File: src/rtl/multi_debouncer.sv
// Multi-channel button debouncer: two-flop synchroniser, saturating integrator with
// hysteresis thresholds, registered press/release pulses and optional auto-repeat.
module multi_debouncer #(
  parameter int N             = 5,
  parameter int CNT_W         = 20,
  parameter int TH_ON         = 100000,
  parameter int TH_OFF        = 50000,
  parameter int REPEAT_EN     = 0,
  parameter int REPEAT_DELAY  = 50000000,
  parameter int REPEAT_PERIOD = 10000000
) (
  input  logic         CLK,
  input  logic         RST,
  input  logic [N-1:0] BTN,
  output logic [N-1:0] LEVEL,
  output logic [N-1:0] PRESS,
  output logic [N-1:0] RELEASE,
  output logic [N-1:0] REPEAT
);

  if (N < 1 || N > 32) begin : g_bad_n
    $error("multi_debouncer: N must be in 1..32");
  end
  if (TH_OFF >= TH_ON) begin : g_bad_th
    $error("multi_debouncer: TH_OFF must be below TH_ON");
  end
  if (longint'(TH_ON) > ((longint'(1) << CNT_W) - 1)) begin : g_bad_cnt_w
    $error("multi_debouncer: TH_ON does not fit in CNT_W bits");
  end
  if (REPEAT_DELAY < 1 || REPEAT_PERIOD < 1) begin : g_bad_rpt
    $error("multi_debouncer: REPEAT_DELAY and REPEAT_PERIOD must be at least 1");
  end

  localparam logic [CNT_W-1:0] CNT_MAX = '1;
  localparam logic [CNT_W-1:0] ON_C    = CNT_W'(TH_ON);
  localparam logic [CNT_W-1:0] OFF_C   = CNT_W'(TH_OFF);

  logic [N-1:0] sync1;
  logic [N-1:0] sync2;

  always_ff @(posedge CLK) begin
    if (RST) begin
      sync1 <= '0;
      sync2 <= '0;
    end else begin
      sync1 <= BTN;
      sync2 <= sync1;
    end
  end

  for (genvar i = 0; i < N; i++) begin : g_ch
    logic [CNT_W-1:0] cnt;
    logic             level;
    logic             press;
    logic             rel;
    logic             rise;
    logic             fall;

    // Thresholds are checked against the pre-edge count, so the level moves one edge
    // after the count reaches them; reset clears level without a release pulse.
    assign rise = !level && (cnt >= ON_C);
    assign fall = level && (cnt <= OFF_C);

    always_ff @(posedge CLK) begin
      if (RST) begin
        cnt   <= '0;
        level <= 1'b0;
        press <= 1'b0;
        rel   <= 1'b0;
      end else begin
        if (sync2[i] && cnt != CNT_MAX) begin
          cnt <= cnt + 1'b1;
        end else if (!sync2[i] && cnt != '0) begin
          cnt <= cnt - 1'b1;
        end
        press <= rise;
        rel   <= fall;
        if (rise) begin
          level <= 1'b1;
        end else if (fall) begin
          level <= 1'b0;
        end
      end
    end

    assign LEVEL[i]   = level;
    assign PRESS[i]   = press;
    assign RELEASE[i] = rel;

    if (REPEAT_EN != 0) begin : g_rpt
      localparam logic [1:0] IDLE = 2'd0;
      localparam logic [1:0] HOLD = 2'd1;
      localparam logic [1:0] RPT  = 2'd2;
      localparam int RMAX  = (REPEAT_DELAY > REPEAT_PERIOD) ? REPEAT_DELAY : REPEAT_PERIOD;
      localparam int TMR_W = $clog2(RMAX + 1);
      localparam logic [TMR_W-1:0] DLY_LAST = TMR_W'(REPEAT_DELAY - 1);
      localparam logic [TMR_W-1:0] PER_LAST = TMR_W'(REPEAT_PERIOD - 1);

      logic [1:0]       state;
      logic [TMR_W-1:0] timer;
      logic             rpt;

      // Timer restarts at 0 on every state entry, including each RPT->RPT pulse.
      always_ff @(posedge CLK) begin
        if (RST) begin
          state <= IDLE;
          timer <= '0;
          rpt   <= 1'b0;
        end else begin
          rpt <= 1'b0;
          if (fall) begin
            state <= IDLE;
            timer <= '0;
          end else begin
            case (state)
              IDLE: begin
                timer <= '0;
                if (rise) state <= HOLD;
              end
              HOLD: begin
                if (timer == DLY_LAST) begin
                  state <= RPT;
                  timer <= '0;
                  rpt   <= 1'b1;
                end else begin
                  timer <= timer + 1'b1;
                end
              end
              RPT: begin
                if (timer == PER_LAST) begin
                  timer <= '0;
                  rpt   <= 1'b1;
                end else begin
                  timer <= timer + 1'b1;
                end
              end
              default: begin
                state <= IDLE;
                timer <= '0;
              end
            endcase
          end
        end
      end

      assign REPEAT[i] = rpt;
    end else begin : g_norpt
      assign REPEAT[i] = 1'b0;
    end
  end

endmodule
File: config.mk
export PLATFORM = asap7
export DESIGN_NAME = multi_debouncer
export DESIGN_NICKNAME = d
export VERILOG_FILES = /design/src/rtl/multi_debouncer.sv
export SDC_FILE = /design/constraint.sdc
export NUM_CORES = 1
export LEC_CHECK = 0
export BUFFER_PORTS_ARGS = -buffer_cell BUFx2_ASAP7_75t_R
export CAP_MARGIN = 20
export CORE_UTILIZATION = 49
export CORNER = TC
export DETAILED_ROUTE_END_ITERATION = 16
export GPL_TIMING_DRIVEN = 0
export PLACE_DENSITY = 0.69
export RECOVER_POWER = 100
export SYNTH_ARGS = -nofsm -noshare
export SYNTH_HDL_FRONTEND = slang
export SYNTH_SLANG_ARGS = --single-unit
export TNS_END_PERCENT = 100
File: constraint.sdc
# times in ps, capacitances in fF
create_clock -name CLK -period 900 [get_ports CLK]
set_input_delay 90 -clock CLK [delete_from_list [all_inputs] [get_ports CLK]]
set_output_delay 90 -clock CLK [all_outputs]
set_load 1 [all_outputs]
==> flow_summary.ini <==
[synth]
synth_warnings = 1
synth-seq-cells = 125
syn-cell-area_um2 = 143
seq_area_frac_synth_pct = 25.5
synth_area_leaders = DFFHQNx1, OA21x2, XNOR2x2, AND4x1, BUFx2
synth_top_flop_cell = DFFHQNx1
syn_area_per_cell_um2 = 0.119
synth_top_area_share_pct = 25.5
yosys.area.top_type = DFFHQNx1
yosys.cell_count.top_type = DFFHQNx1
ys_types = 43
netlist_top_cells_count = DFFHQNx1, BUFx2, OA21x2
synth_cells = 1196
async_flop_share_pct = 0

[routing]
routed_wl_mm = 3.00
detail-route-antenna-nets = 0
drtPass1Iterations = 4
vias_per_cell = 8.01
vias = 11000
drc = 0
wire_per_inst_um = 2.18
drt_iter0_drc = 357

[timing]
setup-violations-final = 0
max_freq_mhz = 1480
drv_slew = 0
final.period_utilization_pct = 75.2
worstMarginPinSlew_ps = 124
rsz0062_at_grt = no
whs_ps = 24.5
relSlewSlack_pct = 61.2
skew_ps = 6.37
final.setup.worst_slack_ps = 223
hold_viol = 0
period_minus_slack_ps = 677
setup_tns_ps = 0

[cts]
ctsResizeCount = 0
cts_sinks = 125
insertion_delay_ps = 85
ctsHoldBuffers = 0
cts_root_buffer = BUFx4
cts_max_level = 4
cts.path.max_buffers = 2
postCtsSetupRepairBufs = 0
clkTransAtPathRegs_ps = 15
cts_tree = built
numCtsBuffers = 17

[finish]
fin_util_pct = 54.1
diodes = 0
finalNetCount = 1252
drive_above_1_share_pct = 40.1
multi_input_area_um2 = 93.3
area_delta_synth_final_pct = 7.96
nFillCells = 1556
seq_area_um2 = 36.5
fin_area_um2 = 154

[placement]
pre_cts_ws_ps = 286
port_buffers = 21
post_dp_cell_area_um2 = 148
globalplace.congestion = 0.579
dp_hpwl_mm = 2.17

[floorplanning]
ios = 27
num_rows = 62
core_area_um2 = 285
die_x_um = 19.1
initial_core_util_pct = 50.1
fp.dieArea_um2 = 363
die_h_um = 19.1

[grt]
grt_start_max_net_pins = 17
grt_usage_pct = 10.1
grt_first_pass_wirelength_mm = 4.85
gr-total-overflow = 0
grt_pass1_vias = 9699

[pwr]
cellLeakagePower_uw = 0.134
worst_ir_drop_vdd_uv = 2470
power_density_mw_per_mm2 = 9470

[run_status]
status = complete, no violations

[setup_path]
critPathMaxFanout = 10
cp_data_required_time_ps = 977
critPathKind = reg2reg
crit_arrival_ps = 754
crit_path_start_kind = register
endpoint_kind = register

[run]
maxCapViolCount = 0

[min_path]
hold_path.class = in2reg
[layout by cell type (no fill, tap or decap), drive strengths merged, types with 4 or more instances in the layout]
cell type / count
OR4: 54
BUF: 167
NAND3: 5
AND4: 74
AO22: 6
OA21: 90
FA: 5
OR3: 56
INV: 84
NAND2: 59
NOR2: 42
AO221: 5
OA211: 41
OR5: 19
AND3: 58
AOI211: 8
AO21: 74
OR2: 26
OA33: 4
OAI22: 6
DFFHQN: 125
OAI21: 13
AOI21: 21
XOR2: 33
XNOR2: 57
AND5: 14
TIELO: 5
AO32: 11
AND2: 80
[critical path: stages (launching register included)]
cell	delay [ps]
DFFHQNx1	48
BUFx2	34
OR4x1	53
OR4x1	54
OA21x2	30
BUFx2	30
INVx1	44
BUFx2	50
FAx1	45
AND2x2	34
OA21x2	24
OA221x2	33
OR5x1	53
OA21x2	27
OA21x2	24
XOR2x2	35
NAND2x1	8
OA211x2	36
[registers in the layout (all words and copies together), names as in the netlist]
signal / count
g_ch.cnt: 100
g_ch.level: 5
sync2: 5
sync1: 5
g_ch.press: 5
g_ch.rel: 5
[per-layer routing]
| layer | GRT usage (%) | share of wire [%] | routed length, um |
|---|---|---|---|
| M7 | 0 | 0 | 0 |
| M3 | 19.6 | 48 | 1440 |
| M2 | 25.3 | 42 | 1250 |
| M5 | 1.67 | 0.97 | 29 |
| M4 | 2.48 | 9.3 | 278 |
| M6 | 0 | 0 | 0 |
[final cells by class]
type,count,share of cell area (%)
multi-input combinational,871,60.5
sequential,125,23.7
buffer,118,5.74
clock buffer,28,4.14
tap,124,2.35
inverter,81,2.30
timing repair buffer,21,0.994
clock inverter,3,0.142
tie,5,0.142
[path summary, 6_finish.rpt]
kind	from	endpoint	slack [ps]	cells past startpoint
max reg2reg	g_ch[3].cnt[7]	g_ch[3].cnt[16]	223	17
min	BTN[2]	sync1[2]	25	2
min reg2reg	sync1[0]	sync2[0]	45	1
max	g_ch[3].cnt[7]	g_ch[3].cnt[16]	223	17
[report_power, final]
part | total (uW) | switching (uW) | leakage [uW] | internal [uW]
clock | 221 | 71.1 | 0.00993 | 150
sequential | 333 | 55.8 | 0.0282 | 277
combinational | 905 | 414 | 0.0960 | 491
[metrics by stage]
step | total power [uW] | cells
after global placement | 1230 | 1345
after global routing | 1510 | 1376
after CTS | 1460 | 1376
after floorplan | 1160 | 1200
after detailed placement | 1240 | 1345
final | 1460 | 1376
[logic make-up (layout without fill, tap and decap cells)]
kind of cell / Yosys count / count (layout) / share of synthesized area (%)
compound gates: 287 / 287 / 22.1
xor+xnor: 90 / 90 / 10.2
fa+ha+maj: 5 / 5 / 0.715
buf+inv: 199 / 251 / 9.07
flops: 125 / 125 / 25.5
other cells: 1 / 5 / 0.0307
simple gates: 489 / 489 / 32.4
Note: power is estimated with default switching activity, not from simulation.
